File: src/rtl/vreg_lane_reader.sv
// Captures a W-bit register value on start and streams it out as W/LANE lanes over valid/ready.
// Lane order is LSB lane first; defining VREG_LANE_MSB_FIRST_EN streams the MSB lane first.
module vreg_lane_reader #(
  parameter int W    = 128,
  parameter int LANE = 32
) (
  input  logic            clk_i,
  input  logic            rst_ni,
  input  logic            start_i,
  input  logic [W-1:0]    src_data_i,
  output logic            busy_o,
  output logic [LANE-1:0] out_data_o,
  output logic            out_valid_o,
  input  logic            out_ready_i,
  output logic            out_last_o,
  output logic            done_o
);

  localparam int NL = W / LANE;
  localparam int IW = $clog2(NL);
  localparam logic [IW-1:0] IDX_LAST = IW'(NL - 1);

  localparam logic [1:0] S_IDLE = 2'd0;
  localparam logic [1:0] S_SEND = 2'd1;
  localparam logic [1:0] S_DONE = 2'd2;

  logic [1:0]    state_q, state_d;
  logic [W-1:0]  buf_q, buf_d;
  logic [IW-1:0] idx_q, idx_d;

  logic [NL-1:0][LANE-1:0] lanes;
  logic [LANE-1:0]         lane_sel;
  logic                    sending;

  always_comb begin
    state_d = state_q;
    buf_d   = buf_q;
    idx_d   = idx_q;
    case (state_q)
      S_IDLE: begin
        if (start_i) begin
          state_d = S_SEND;
          buf_d   = src_data_i;
          idx_d   = '0;
        end
      end
      S_SEND: begin
        if (out_ready_i) begin
          // Index is parked at zero on the final accept so it never passes NL-1.
          if (idx_q == IDX_LAST) begin
            state_d = S_DONE;
            idx_d   = '0;
          end else begin
            idx_d = idx_q + IW'(1);
          end
        end
      end
      S_DONE:  state_d = S_IDLE;
      default: state_d = S_IDLE;
    endcase
  end

  always_ff @(posedge clk_i or negedge rst_ni) begin
    if (!rst_ni) begin
      state_q <= S_IDLE;
      buf_q   <= '0;
      idx_q   <= '0;
    end else begin
      state_q <= state_d;
      buf_q   <= buf_d;
      idx_q   <= idx_d;
    end
  end

  assign lanes = buf_q;

  always_comb begin
`ifdef VREG_LANE_MSB_FIRST_EN
    lane_sel = lanes[IDX_LAST - idx_q];
`else
    lane_sel = lanes[idx_q];
`endif
  end

  // Outputs depend only on registered state, so an async reset clears them at once.
  assign sending     = (state_q == S_SEND);
  assign out_valid_o = sending;
  assign out_data_o  = sending ? lane_sel : '0;
  assign out_last_o  = sending && (idx_q == IDX_LAST);
  assign done_o      = (state_q == S_DONE);
  assign busy_o      = (state_q != S_IDLE);

endmodule
File: config.mk
export PLATFORM = asap7
export DESIGN_NAME = vreg_lane_reader
export DESIGN_NICKNAME = d
export VERILOG_FILES = /design/src/rtl/vreg_lane_reader.sv
export SDC_FILE = /design/constraint.sdc
export NUM_CORES = 1
export LEC_CHECK = 0
export BUFFER_PORTS_ARGS = -buffer_cell BUFx2_ASAP7_75t_R
export CORE_MARGIN = 3
export CORE_UTILIZATION = 25
export CORNER = TC
export CTS_CLUSTER_DIAMETER = 30
export DETAILED_ROUTE_END_ITERATION = 8
export PLACE_DENSITY_LB_ADDON = 0.05
export RECOVER_POWER = 100
export SYNTH_ARGS = -nofsm -noshare
export SYNTH_HDL_FRONTEND = slang
export SYNTH_SLANG_ARGS = --single-unit
File: constraint.sdc
# times in ps, capacitances in fF
create_clock -name clk_i -period 230 [get_ports clk_i]
set_input_delay 23 -clock clk_i [delete_from_list [all_inputs] [get_ports clk_i]]
set_output_delay 23 -clock clk_i [all_outputs]
set_load 1 [all_outputs]
-- After elaboration in Yosys (flattened, before gate mapping)
Index checks and enable logic that the tools add are counted.
- magnitude comparators: 1
- add/subtract/negate cells: 1
- equal/unequal tests: 6
- reductions and logical operators: 7
- multiply operators: 0
- mux-type cells: 11
- div/mod/pow operators: 0
- bitwise gates (word level): 0
- shift-type cells: 0
- operators by type and width (kind ; number):
    $bmux W32 S2 ; 1
    $mux W32 ; 2
    $mux W2 ; 6
    $pmux W2 S2 ; 2
    $reduce_and A3 Y1 ; 2
    $eq A2 B2 Y1 const B ; 2
    $ne A2 B2 Y1 const B ; 2
    $reduce_bool A2 Y1 ; 2
    $lt A2 B3 Y1 const B ; 1
    $add A2 B1 Y2 const B ; 1
    $eq A2 B1 Y1 const B ; 1
    $logic_not A2 Y1 ; 1
    $ne A2 B1 Y1 const B ; 1
    $reduce_and A2 Y1 ; 1
    $logic_and A1 B1 Y1 ; 1
- input port bits: 132
- output and inout bits: 36
- memories kept: 0
- bits in registers: 132
- word-level logic and storage cells: 29
- latch bits: 0
- ROM bits: 0
- bits in writable memories: 0

-- Logic depth before layout (Yosys ltp)
Gate-level depths: netlist (run 1).
- word-level depth: 4
- depth in mapped cells: 6
- depth with buffers taken out: 3

-- Worst setup path before layout (run 1)
OpenSTA, ideal clock, no wires.
- kind: register -> output
- from: register state_q[0]
- to: output out_data_o[20]
- path slack: 6.9 ps
- arrival: 200.1 ps
- data required time: 207.0 ps
- path buffers: 1
- cell stages (with the launch flop): 5
- cells stage by stage: DFFASRHQNx1 > INVx1 > AND2x2 > BUFx2 > OA21x2
- cells in the longest elaborated chain, start to end: 2
- RTL lines (item ; RTL line ; RTL):
    start, declared ; 27 ; logic [1:0] state_q, state_d;
    start signal, assigned ; 69 ; state_q <= state_d;
    $eq A2 B1 Y1 ; 86 ; assign sending = (state_q == S_SEND);
    via out_valid_o ; 13 ; output logic out_valid_o,
    $mux W32 ; 88 ; assign out_data_o = sending ? lane_sel : '0;
    end, declared ; 12 ; output logic [LANE-1:0] out_data_o,
The timed path passes the listed nets, and every way through them passes these cells.

-- Worst setup path after layout (run 1)
- from: register idx_q[0]
- to: output out_data_o[16]
- cells in the longest elaborated chain, start to end: 3
- RTL lines (item ; RTL line ; RTL):
    start, declared ; 29 ; logic [IW-1:0] idx_q, idx_d;
    start signal, assigned ; 71 ; idx_q <= idx_d;
    $bmux W32 S2 ; 81 ; lane_sel = lanes[idx_q];
    $mux W32 (not written as such) ; 81 ;
    $mux W32 ; 88 ;
No other way between the ends. The select of a mux whose other input is x is not followed.

==> results.cfg, run 1 <==
[drt]
avgRoutedWirePerCell_um = 2.43
firstDrtPassIters = 3
post_route_antenna_net_violation_count = 0
drt_first_iter_violations = 147
drt_via_density = 5.99
detailroute.via_count = 9064
postRouteWirelength_um = 3690
drc_errors = 0

[run]
maxCapViolations = 0

[worst_setup_path]
critPathKind = reg -> out
largest_incremental_delay_on_the_critical_path_ps = 66
timing.reg2reg.worst_path_depth = 7
worstSetupStartpointType = flip-flop
crit_path_top_delay_cell = DFFASRHQNx1_ASAP7_75t_R
rr_startpoint = state_q[0]$_DFFE_PN0P_
worst_path_cell_chain = BUFx3 -> BUFx6f -> NAND2x1 -> OA211x2 -> OA21x2 -> BUFx2
critical_path.reg2reg.endpoint = buf_q[104]$_DFFE_PN0P_
regToRegSetupSlack_ps = -20
worstPathArrival_ps = 309
crit_fanout = 17
critical_path.endpoint_type = primary output
cp.required_ps = 207

[finish]
fraction_of_final_layout_cells_with_drive_strength_greater_than_1_pct = 58.4
area_growth_syn_to_layout_pct = 61.1
antenna_cells = 0
post-route-util_pct = 41.4
fin_nets = 1491
final-instance-count-excl-fill = 1514

[sta]
grt_setup_unrepaired = true
clock.fmax_mhz = 3010
hold_viol_final = 0
final.setup_skew_ps = 5.44
setup_tns_ps = -4010
worst_slew_pin_slew_ps = 167
min_period_over_period_pct = 145
post-route-worst-setup-slack_ps = -102
max-slew-margin-rel_pct = 47.8
final-setup-viol-count = 111
finalCriticalPeriod_ps = 332
timing_max_transition_violations_final = 0

[global_route]
grt_max_degree = 37
number_of_global_route_vias_before_repair = 7628
grt_usage_pct = 6.06
grt_first_pass_wirelength_um = 4880
globalRouteOverflowTotal = 0

[clocking]
cts.clk_slew.worst_paths_ps = 14
numCtsBuffers = 17
clk_path_buf_depth = 2
tritoncts = done
clock_tree.htree_level_count = 4
clk-insertion-delay-late_ps = 86
clkSinkCount = 132
cts.root.buffer_cell = BUFx4_ASAP7_75t_R

[synthesis]
postSynthRegisterBits = 132
yosys-top-cells-area = DFFASRHQNx1_ASAP7_75t_R 50%, AO21x1_ASAP7_75t_R 10%, OA211x2_ASAP7_75t_R 7.5%
synth_top_area_share_pct = 50.4
library_cell_occupying_the_most_area_in_the_post_synthesis_netlist = DFFASRHQNx1_ASAP7_75t_R
mapped_avg_cell_area_sq_um = 0.144
postSynthCellCount = 687
synth.yosys.warnings = 1
synth_sequential_area_ratio_pct = 50.4
synth_cell_types = 20
post_synth_instance_area_sq_um = 99.2

[floorplanning]
fp.dieH_um = 25.9
core_area_sq_um = 386
io_pins = 168
floorplan.die_area_sq_um = 672
initial_core_util_pct = 25.7
num_rows = 72
fp.dieW_um = 25.9

[placed_design]
io_buffer_count = 167
dpl.cell_count = 1113
detailed_place_hpwl_um = 2470
preCtsSetupSlack_ps = -12.8
weighted_congestion_at_the_end_of_routability_driven_global_placement = 0.549

[min_path]
hold_removal_path_class = in -> reg
min_delay_path_depth = 5
worst_hold_end = buf_q[121]$_DFFE_PN0P_
min_from = src_data_i[121]

[pwr]
peakVddDrop_mv = 6.62
power.static_leakage_nw = 129
cellPowerDensity_nw_per_um2 = 28100
totalPowerFinal_mw = 4.49

[outcome]
failed_checks = negative setup slack
outcome = finished with violations
worst max-delay path: cells and delay by family (launching register included):
kind / cells / cell delay (ps)
flip-flops: 1 / 66
AO/OA/AOI/OAI: 2 / 63
AND/OR/NAND/NOR: 1 / 11
buffers and inverters: 3 / 76
sequential cells by signal (all words and copies together), names as in the netlist:
| name | count |
|---|---|
| state_q | 2 |
| buf_q | 128 |
| idx_q | 2 |
cells in the mapped netlist (all sizes together):
cell type	count
TIEHI	1
AO21	130
OA21	32
OA31	1
NAND2	66
AO221	1
NAND3	1
DFFASRHQN	132
INV	69
AND4	3
AND3	2
BUF	53
AND2	67
OA211	64
NOR2	65
worst max-delay path by stage:
stage / startpoint / end / cells after the start / slack [ps]
2_1_floorplan: state_q[0]$_DFFE_PN0P_ / out_data_o[20] / 4 / 7
3_3_place_gp: idx_q[0]$_DFFE_PN0P_ / out_data_o[2] / 6 / -11
3_5_place_dp: idx_q[0]$_DFFE_PN0P_ / out_data_o[2] / 6 / -13
4_1_cts: idx_q[0]$_DFFE_PN0P_ / out_data_o[9] / 6 / -106
5_1_grt: idx_q[0]$_DFFE_PN0P_ / out_data_o[14] / 6 / -117
6_report: idx_q[0]$_DFFE_PN0P_ / out_data_o[16] / 6 / -102
logic make-up (layout without fill, tap and decap cells):
kind of cell / count (synthesis) / count (layout) / share of synthesized area (%)
AOI/OAI and AO/OA: 228 / 228 / 22.9
DFF: 132 / 132 / 50.4
buffers and inverters: 122 / 672 / 8.43
other: 1 / 132 / 0.0441
and+or+nand+nor: 204 / 206 / 18.2
metrics by stage:
step                      instance area, sq um  hold WS (ps)
after floorplan                            105          1.84
after global placement                     121          40.7
after detailed placement                   121          40.7
after CTS                                  146         -28.5
after global routing                       160         0.285
final                                      160          6.22
power by group:
| group | internal [mW] | switching [mW] |
|---|---|---|
| Sequential | 1.14 | 0.217 |
| Combinational | 1.38 | 1.06 |
| Clock | 0.432 | 0.269 |
layout make-up:
type / instances / area, sq um
Fill cell: 2088 / 226
Timing Repair Buffer: 573 / 48.9
Tie cell: 132 / 5.77
Clock inverter: 2 / 0.146
Inverter: 69 / 3.05
Clock buffer: 28 / 4.94
Multi-Input combinational cell: 434 / 42.8
Sequential cell: 132 / 50.0
Tap cell: 144 / 4.20
what timing repair did:
item,in CTS,in global routing
hold buffers,233,98
pin swaps,14,55
setup buffers,5,17
gates resized for setup,60,82
endpoints found under the hold margin,171,79
gates cloned,6,15
setup endpoints to repair,65,126
layout by cell type, fill, tap and decap left out:
cell | synthesis | final
OA31x2_ASAP7_75t_R | 1 | 1
INVx3_ASAP7_75t_R | 0 | 3
BUFx24_ASAP7_75t_R | 0 | 1
AND4x1_ASAP7_75t_R | 3 | 3
AO21x1_ASAP7_75t_R | 113 | 113
BUFx10_ASAP7_75t_R | 0 | 18
AO221x1_ASAP7_75t_R | 1 | 1
BUFx4_ASAP7_75t_R | 0 | 2
BUFx8_ASAP7_75t_R | 0 | 5
OA211x2_ASAP7_75t_R | 64 | 64
AND2x4_ASAP7_75t_R | 0 | 14
TIEHIx1_ASAP7_75t_R | 1 | 132
NOR2x1_ASAP7_75t_R | 65 | 57
NOR2x2_ASAP7_75t_R | 0 | 8
BUFx12f_ASAP7_75t_R | 2 | 19
DFFASRHQNx1_ASAP7_75t_R | 132 | 132
NAND3x2_ASAP7_75t_R | 0 | 1
BUFx4f_ASAP7_75t_R | 0 | 7
AND3x4_ASAP7_75t_R | 1 | 3
INVx1_ASAP7_75t_R | 69 | 68
BUFx2_ASAP7_75t_R | 35 | 486
BUFx3_ASAP7_75t_R | 1 | 30
AND2x2_ASAP7_75t_R | 67 | 53
NAND2x1_ASAP7_75t_R | 66 | 63
AND3x1_ASAP7_75t_R | 1 | 1
AO21x2_ASAP7_75t_R | 17 | 17
OA21x2_ASAP7_75t_R | 32 | 32
NAND2x2_ASAP7_75t_R | 0 | 3
BUFx6f_ASAP7_75t_R | 15 | 33
metal layers:
metal	GRT usage [%]	vias to the layer above	wire [um]
M1	-	3466	-
M2	14.7	5128	1690
M3	9.76	346	1490
M4	2.89	124	280
M5	2.65	0	226
M6	0	0	0
M7	0	-	0
Power figures use the tool's default switching activity.
==> run 2, diff against run 1 <==
ABC_AREA = 1   (was unset)
==> run 2 against run 1 <==
Effect of this change:
- the run still ends with negative setup slack unresolved
- first-iteration DRC count fell by 1.4%
- critical endpoint is now out_data_o[15]
- die area up 4.2%
- largest cell class is now non-clock buffers
- count of clock-buffer cells in the layout is 1 lower
- final cell count grew 6.2%
- core utilization rose by 3.0 points
- critical path type unchanged
- combinational power is 21% higher
==> results.cfg, run 2 <==
[outcome]
outcome = finished with violations
failed_checks = negative setup slack

[synthesis]
async_flop_share_pct = 100
postSynthRegisterBits = 132
postSynthCellCount = 692
synth.yosys.warnings = 1
yosys-top-cells-area = DFFASRHQNx1_ASAP7_75t_R 48%, OA21x2_ASAP7_75t_R 12%, NAND2x1_ASAP7_75t_R 11%
count_leader_synth = NAND2x1_ASAP7_75t_R
synth_top_area_share_pct = 47.8
library_cell_occupying_the_most_area_in_the_post_synthesis_netlist = DFFASRHQNx1_ASAP7_75t_R
post_synth_instance_area_sq_um = 105
synth_cell_types = 18
synth_top_cells_by_count = 134 x NAND2x1_ASAP7_75t_R, 132 x DFFASRHQNx1_ASAP7_75t_R, 131 x NOR2x1_ASAP7_75t_R
mapped_avg_cell_area_sq_um = 0.151
synth_sequential_area_ratio_pct = 47.8
flip_flop_cell_with_the_highest_count_after_synthesis = DFFASRHQNx1_ASAP7_75t_R

[finish]
fraction_of_final_layout_cells_with_drive_strength_greater_than_1_pct = 64.5
final_common_cell = BUFx2_ASAP7_75t_R
mostFrequentLayoutCells = 562 x BUFx2_ASAP7_75t_R, 132 x DFFASRHQNx1_ASAP7_75t_R, 132 x TIEHIx1_ASAP7_75t_R
multiInputGateArea_sq_um = 55.8
reg.largest.list = buf_q (128), idx_q (2), state_q (2)
area_growth_syn_to_layout_pct = 72.9
final.fill_count = 2119
layout.cell_area.non_filler_sq_um = 181
largest_register_ff_count = 128
final-instance-count-excl-fill = 1608
fin_nets = 1579
layout.area.seq_sq_um = 50.0
largest_register = buf_q
antenna_cells = 0

[sta]
grt_setup_unrepaired = true
finalCriticalPeriod_ps = 321
clock.fmax_mhz = 3110
post-route-worst-setup-slack_ps = -91.2
finalHoldWorstSlack_ps = 7.96
timing_max_transition_violations_final = 0
final-setup-viol-count = 167
worst_slew_pin_slew_ps = 147
min_period_over_period_pct = 140
hold_viol_final = 0
final.setup_skew_ps = 5.34
max-slew-margin-rel_pct = 54.1

[drt]
firstDrtPassIters = 4
drc_errors = 0
detailroute.via_count = 9188
drt_via_density = 5.71
post_route_antenna_net_violation_count = 0
drt_first_iter_violations = 145
postRouteWirelength_um = 3510
avgRoutedWirePerCell_um = 2.19

[placed_design]
io_buffer_count = 167
weighted_congestion_at_the_end_of_routability_driven_global_placement = 0.513
dpl.cell_count = 1131
detailed_place_hpwl_um = 2300
post_dp_cell_area_sq_um = 128

[clocking]
clock_tree.htree_level_count = 4
clk-insertion-delay-late_ps = 87
tritoncts = done
clkSinkCount = 132
clk_path_buf_depth = 2
numCtsBuffers = 17
cts.root.buffer_cell = BUFx4_ASAP7_75t_R
cts.clk_slew.worst_paths_ps = 16

[pwr]
pwr-share-seq_pct = 29.5
switching_share_pct = 38.9
switchingPower_mw = 2.03
internal-power_mw = 3.20
power_frac_clock_pct = 14.1
power.static_leakage_nw = 155
cellPowerDensity_nw_per_um2 = 28900
combinationalPowerShare_pct = 56.4
peakVddDrop_mv = 6.75

[global_route]
globalRouteOverflowTotal = 0
number_of_global_route_vias_before_repair = 8286
m3_usage_pct = 10.3
gr-max-usage-layer = M2
grt_usage_pct = 5.68
grt_max_degree = 30
global_route.usage.m2_pct = 12.1
grt_first_pass_wirelength_um = 4860
m4_usage_pct = 2.91

[floorplanning]
fp.dieW_um = 26.5
initial_core_util_pct = 25.7
floorplan.die_area_sq_um = 700
io_pins = 168
core_area_sq_um = 408
num_rows = 74
fp.dieH_um = 26.5

[run]
maxCapViolations = 0

[worst_setup_path]
cp_top_family = buffers and inverters
critPathKind = reg -> out
worstPathArrival_ps = 298
worst_path_cell_chain = INVx3 -> BUFx24 -> NOR2x1 -> OAI21x1 -> AOI21x1 -> BUFx2
crit_fanout = 25
crit_buf_inv = 3
cp.required_ps = 207
critical_path.endpoint_type = primary output
largest_incremental_delay_on_the_critical_path_ps = 71
worstSetupStartpointType = flip-flop
crit_path_top_delay_cell = DFFASRHQNx1_ASAP7_75t_R

[min_path]
hold_removal_path_class = in -> reg
[run 2: changes by cell type after synthesis, moves of 23 or more]
cell	delta
OAI21x1_ASAP7_75t_R	+65
OA21x2_ASAP7_75t_R	+96
NAND2x1_ASAP7_75t_R	+68
OA211x2_ASAP7_75t_R	-64
AND2x2_ASAP7_75t_R	-65
NOR2x1_ASAP7_75t_R	+66
AOI21x1_ASAP7_75t_R	+33
INVx1_ASAP7_75t_R	-66
BUFx3_ASAP7_75t_R	+23
AO21x1_ASAP7_75t_R	-113
[run 2: routing by layer]
metal	wire, um	share of wire [%]
M2	1380	39
M3	1610	46
M4	269	7.7
M5	258	7.3
M6	0	0
M7	0	0
[run 2: cells by family (layout without fill, tap and decap cells)]
| kind of cell | count (synthesis) | in the layout | synth area share, % |
|---|---|---|---|
| buf+inv | 60 | 697 | 5.42 |
| simple gates | 272 | 272 | 23.2 |
| flops | 132 | 132 | 47.8 |
| other cells | 1 | 132 | 0.0418 |
| compound gates | 227 | 227 | 23.6 |
[run 2: worst paths after layout]
kind,startpoint,cells past startpoint,to,slack [ps]
setup / recovery,idx_q[0]$_DFFE_PN0P_,6,out_data_o[15],-91
hold / removal,src_data_i[85],5,buf_q[85]$_DFFE_PN0P_,8
setup reg to reg,state_q[1]$_DFFE_PN0P_,8,buf_q[116]$_DFFE_PN0P_,-39
hold reg to reg,buf_q[40]$_DFFE_PN0P_,2,buf_q[40]$_DFFE_PN0P_,71
max in group asynchronous,rst_ni,5,buf_q[125]$_DFFE_PN0P_,143
min in group asynchronous,rst_ni,5,buf_q[40]$_DFFE_PN0P_,30
[run 2: through the flow]
stage | power [mW] | setup slack, ps | TNS [ps] | util (%)
final | 5.23 | -91.2 | -6482 | 44.4
after global routing | 5.46 | -113 | -8379 | 44.4
after CTS | 4.81 | -96.4 | -5755 | 38.5
after detailed placement | 3.77 | -4.83 | -13.0 | 31.3
after global placement | 3.78 | -4.22 | -8.49 | 31.3
after floorplan | 3.24 | 10.8 | 0 | -
[run 2: worst reg2reg max path, stage delays in order, from the launching register on]
cell,delay (ps)
DFFASRHQNx1_ASAP7_75t_R,64
BUFx2_ASAP7_75t_R,29
BUFx6f_ASAP7_75t_R,19
NAND3x2_ASAP7_75t_R,18
BUFx6f_ASAP7_75t_R,27
BUFx12f_ASAP7_75t_R,19
BUFx12f_ASAP7_75t_R,37
NAND2x2_ASAP7_75t_R,11
OA21x2_ASAP7_75t_R,24
[run 2: layout make-up]
type                    instances  area share [%]
clock buffers                  27            2.78
repair buffers                659            32.8
flip-flops and latches        132            27.6
inverters                       6           0.193
well taps                     148            2.38
tie cells                     132            3.19
clock inverters                 5           0.217
multi-input cells             499            30.8
[run 2: power by group through the flow]
stage                     clock network (mW)  logic [mW]  registers, mW
final                                  0.738        2.95           1.54
after global routing                   0.775        3.12           1.56
after CTS                              0.753        2.60           1.45
after detailed placement                   0        2.31           1.46
after global placement                     0        2.31           1.47
after floorplan                            0        1.80           1.43
[run 2: what timing repair did]
item / in CTS / in global routing
setup buffers: 10 / 16
resized for setup: 92 / 184
hold endpoints to repair: 176 / 132
pin swaps: 3 / 6
gates cloned: 15 / 16
endpoints found under the setup margin: 73 / 166
hold buffers: 238 / 157
==> run 3, diff against run 2 <==
PLACE_DENSITY = 0.41   (was unset)
PLACE_DENSITY_LB_ADDON = unset   (was 0.05)
==> run 3 against run 2 <==
Effect of this change:
- the run still ends with negative setup slack unresolved
- clock skew up 0.26 ps
- register-to-register slack gained 9 ps
- final cell count increased by 8.6%
- critical path depth unchanged
- hold slack improved by 2.0 ps
- sequential share of layout area decreased by 1.8 points
- critical path type unchanged
- largest power group unchanged
==> results.cfg, run 3 (same netlist as run 2, synthesis figures left out) <==
[outcome]
outcome = finished with violations
failed_checks = negative setup slack

[run]
maxCapViolations = 0

[worst_setup_path]
critPathKind = reg -> out
critical_path.reg2reg.endpoint = buf_q[39]$_DFFE_PN0P_
cp.required_ps = 207
crit_path_frequent_cell = BUFx6f_ASAP7_75t_R
crit_fanout = 11
regToRegSetupSlack_ps = -30
critical_path.endpoint_type = primary output
worst_path_cell_chain = BUFx6f -> BUFx6f -> NOR2x1 -> OAI21x1 -> AOI21x1 -> BUFx2
crit_path_top_delay_cell = DFFASRHQNx1_ASAP7_75t_R
largest_incremental_delay_on_the_critical_path_ps = 72
worstPathArrival_ps = 299
cp_top_family = buffers and inverters
rr_startpoint = state_q[1]$_DFFE_PN0P_
worstSetupStartpointType = flip-flop
crit_buf_inv = 3
timing.reg2reg.worst_path_depth = 8

[min_path]
hold_removal_path_class = in -> reg
min_from = start_i
min_delay_path_depth = 6
worst_hold_end = state_q[1]$_DFFE_PN0P_

[drt]
avgRoutedWirePerCell_um = 2.14
firstDrtPassIters = 4
detailroute.via_count = 9930
drt_via_density = 5.69
drt_first_iter_violations = 106
route.m4.wl_um = 339
routedLengthm2_um = 1460
drc_errors = 0
postRouteWirelength_um = 3730
total_length_of_routed_m3_wires_um = 1670
post_route_antenna_net_violation_count = 0

[global_route]
grt_first_pass_wirelength_um = 5020
grt_max_degree = 34
number_of_global_route_vias_before_repair = 8503
globalRouteOverflowTotal = 0
grt_usage_pct = 6.00

[placed_design]
io_buffer_count = 167
preCtsSetupSlack_ps = -7.33
weighted_congestion_at_the_end_of_routability_driven_global_placement = 0.522
detailed_place_hpwl_um = 2280

[clocking]
cts.clk_slew.worst_paths_ps = 14
clkSinkCount = 132
numCtsBuffers = 17
clock_tree.htree_level_count = 4
clk_path_buf_depth = 2
cts.root.buffer_cell = BUFx4_ASAP7_75t_R
tritoncts = done
clk-insertion-delay-late_ps = 91

[sta]
clock.fmax_mhz = 3110
setup_tns_ps = -5590
post-route-worst-setup-slack_ps = -91.9
final.setup_skew_ps = 5.60
timing_max_transition_violations_final = 0
min_period_over_period_pct = 140
max-slew-margin-rel_pct = 52.0
finalCriticalPeriod_ps = 322
worst_slew_pin_slew_ps = 154
final-setup-viol-count = 167
finalHoldWorstSlack_ps = 9.99
hold_viol_final = 0
grt_setup_unrepaired = true

[floorplanning]
num_rows = 74
core_area_sq_um = 408
initial_core_util_pct = 25.7
fp.dieW_um = 26.5
fp.dieH_um = 26.5
io_pins = 168
floorplan.die_area_sq_um = 700

[pwr]
power.static_leakage_nw = 169
peakVddDrop_mv = 9.49
cellPowerDensity_nw_per_um2 = 28300

[finish]
reg.largest.list = buf_q (128), idx_q (2), state_q (2)
layout.area.seq_sq_um = 50.0
final_common_cell = BUFx2_ASAP7_75t_R
largest_register = buf_q
multiInputGateArea_sq_um = 55.3
area_growth_syn_to_layout_pct = 84.7
largest_register_ff_count = 128
fin_nets = 1717
fraction_of_final_layout_cells_with_drive_strength_greater_than_1_pct = 67.0
mostFrequentLayoutCells = 679 x BUFx2_ASAP7_75t_R, 132 x DFFASRHQNx1_ASAP7_75t_R, 132 x TIEHIx1_ASAP7_75t_R
final.fill_count = 2119
antenna_cells = 0
-- run 3: cell count changes in the layout (fill, tap and decap cells not counted), moves of 2 or more --
cell | previous run | this run
NAND2x2_ASAP7_75t_R | 101 | 88
NAND2x1_ASAP7_75t_R | 33 | 46
BUFx4f_ASAP7_75t_R | 2 | 0
INVx3_ASAP7_75t_R | 5 | 1
NOR2x2_ASAP7_75t_R | 15 | 17
BUFx6f_ASAP7_75t_R | 28 | 35
NOR2x1_ASAP7_75t_R | 116 | 114
BUFx3_ASAP7_75t_R | 23 | 29
BUFx8_ASAP7_75t_R | 4 | 9
BUFx2_ASAP7_75t_R | 562 | 679
BUFx12f_ASAP7_75t_R | 44 | 54
-- run 3: area by class of cell --
| class | count | area share (%) |
|---|---|---|
| Multi-Input combinational cell | 499 | 28.6 |
| Clock buffer | 32 | 2.92 |
| Timing Repair Buffer | 797 | 37.2 |
| Tap cell | 148 | 2.23 |
| Sequential cell | 132 | 25.9 |
| Tie cell | 132 | 2.99 |
| Inverter | 6 | 0.196 |
-- run 3: worst max path at each step --
stage | startpoint | end | slack, ps | depth (start not counted)
global route | idx_q[0]$_DFFE_PN0P_ | out_data_o[25] | -112 | 7
global placement | state_q[0]$_DFFE_PN0P_ | idx_q[1]$_DFFE_PN0P_ | -8 | 6
floorplan | state_q[0]$_DFFE_PN0P_ | out_data_o[0] | 11 | 6
CTS | idx_q[0]$_DFFE_PN0P_ | out_data_o[28] | -100 | 7
finish | idx_q[0]$_DFFE_PN0P_ | out_data_o[0] | -92 | 6
detailed placement | state_q[0]$_DFFE_PN0P_ | idx_q[1]$_DFFE_PN0P_ | -7 | 6
-- run 3: tightest hold or removal path: stages --
cell and delay, ps:
BUFx2_ASAP7_75t_R 15, BUFx2_ASAP7_75t_R 21, BUFx2_ASAP7_75t_R 20, NOR2x1_ASAP7_75t_R 9, BUFx2_ASAP7_75t_R 17, AOI211x1_ASAP7_75t_R 8
-- run 3: routing by layer --
metal,up-vias,global-route usage [%],part of all wire (%)
M1,3911,-,-
M2,5495,12.7,39
M3,396,10.4,45
M4,128,3.60,9.1
M5,0,3.02,6.9
M6,0,0,0
M7,-,0,0
-- run 3: power by group --
part	internal (mW)	leakage (nW)	switching (mW)	total (mW)
Combinational	1.74	136	1.43	3.17
Clock	0.487	8.07	0.277	0.764
Sequential	1.18	25.2	0.366	1.54
-- run 3: through the flow --
stage / instance area, sq um / std cells / util (%) / power [mW]
finish: 193 / 1746 / 47.4 / 5.47
global route: 193 / 1746 / 47.4 / 5.71
CTS: 165 / 1456 / 40.3 / 5.12
detailed placement: 128 / 1131 / 31.3 / 3.77
global placement: 128 / 1131 / 31.3 / 3.77
floorplan: 110 / 823 / - / 3.24
-- run 3: what timing repair did --
| item | 4_1_cts | 5_1_grt |
|---|---|---|
| gates cloned | 29 | 13 |
| hold buffers | 244 | 275 |
| resized for setup | 163 | 148 |
| pin swaps | 11 | 14 |
| hold endpoints to repair | 193 | 132 |
| setup endpoints to repair | 101 | 167 |
| setup buffers | 22 | 11 |
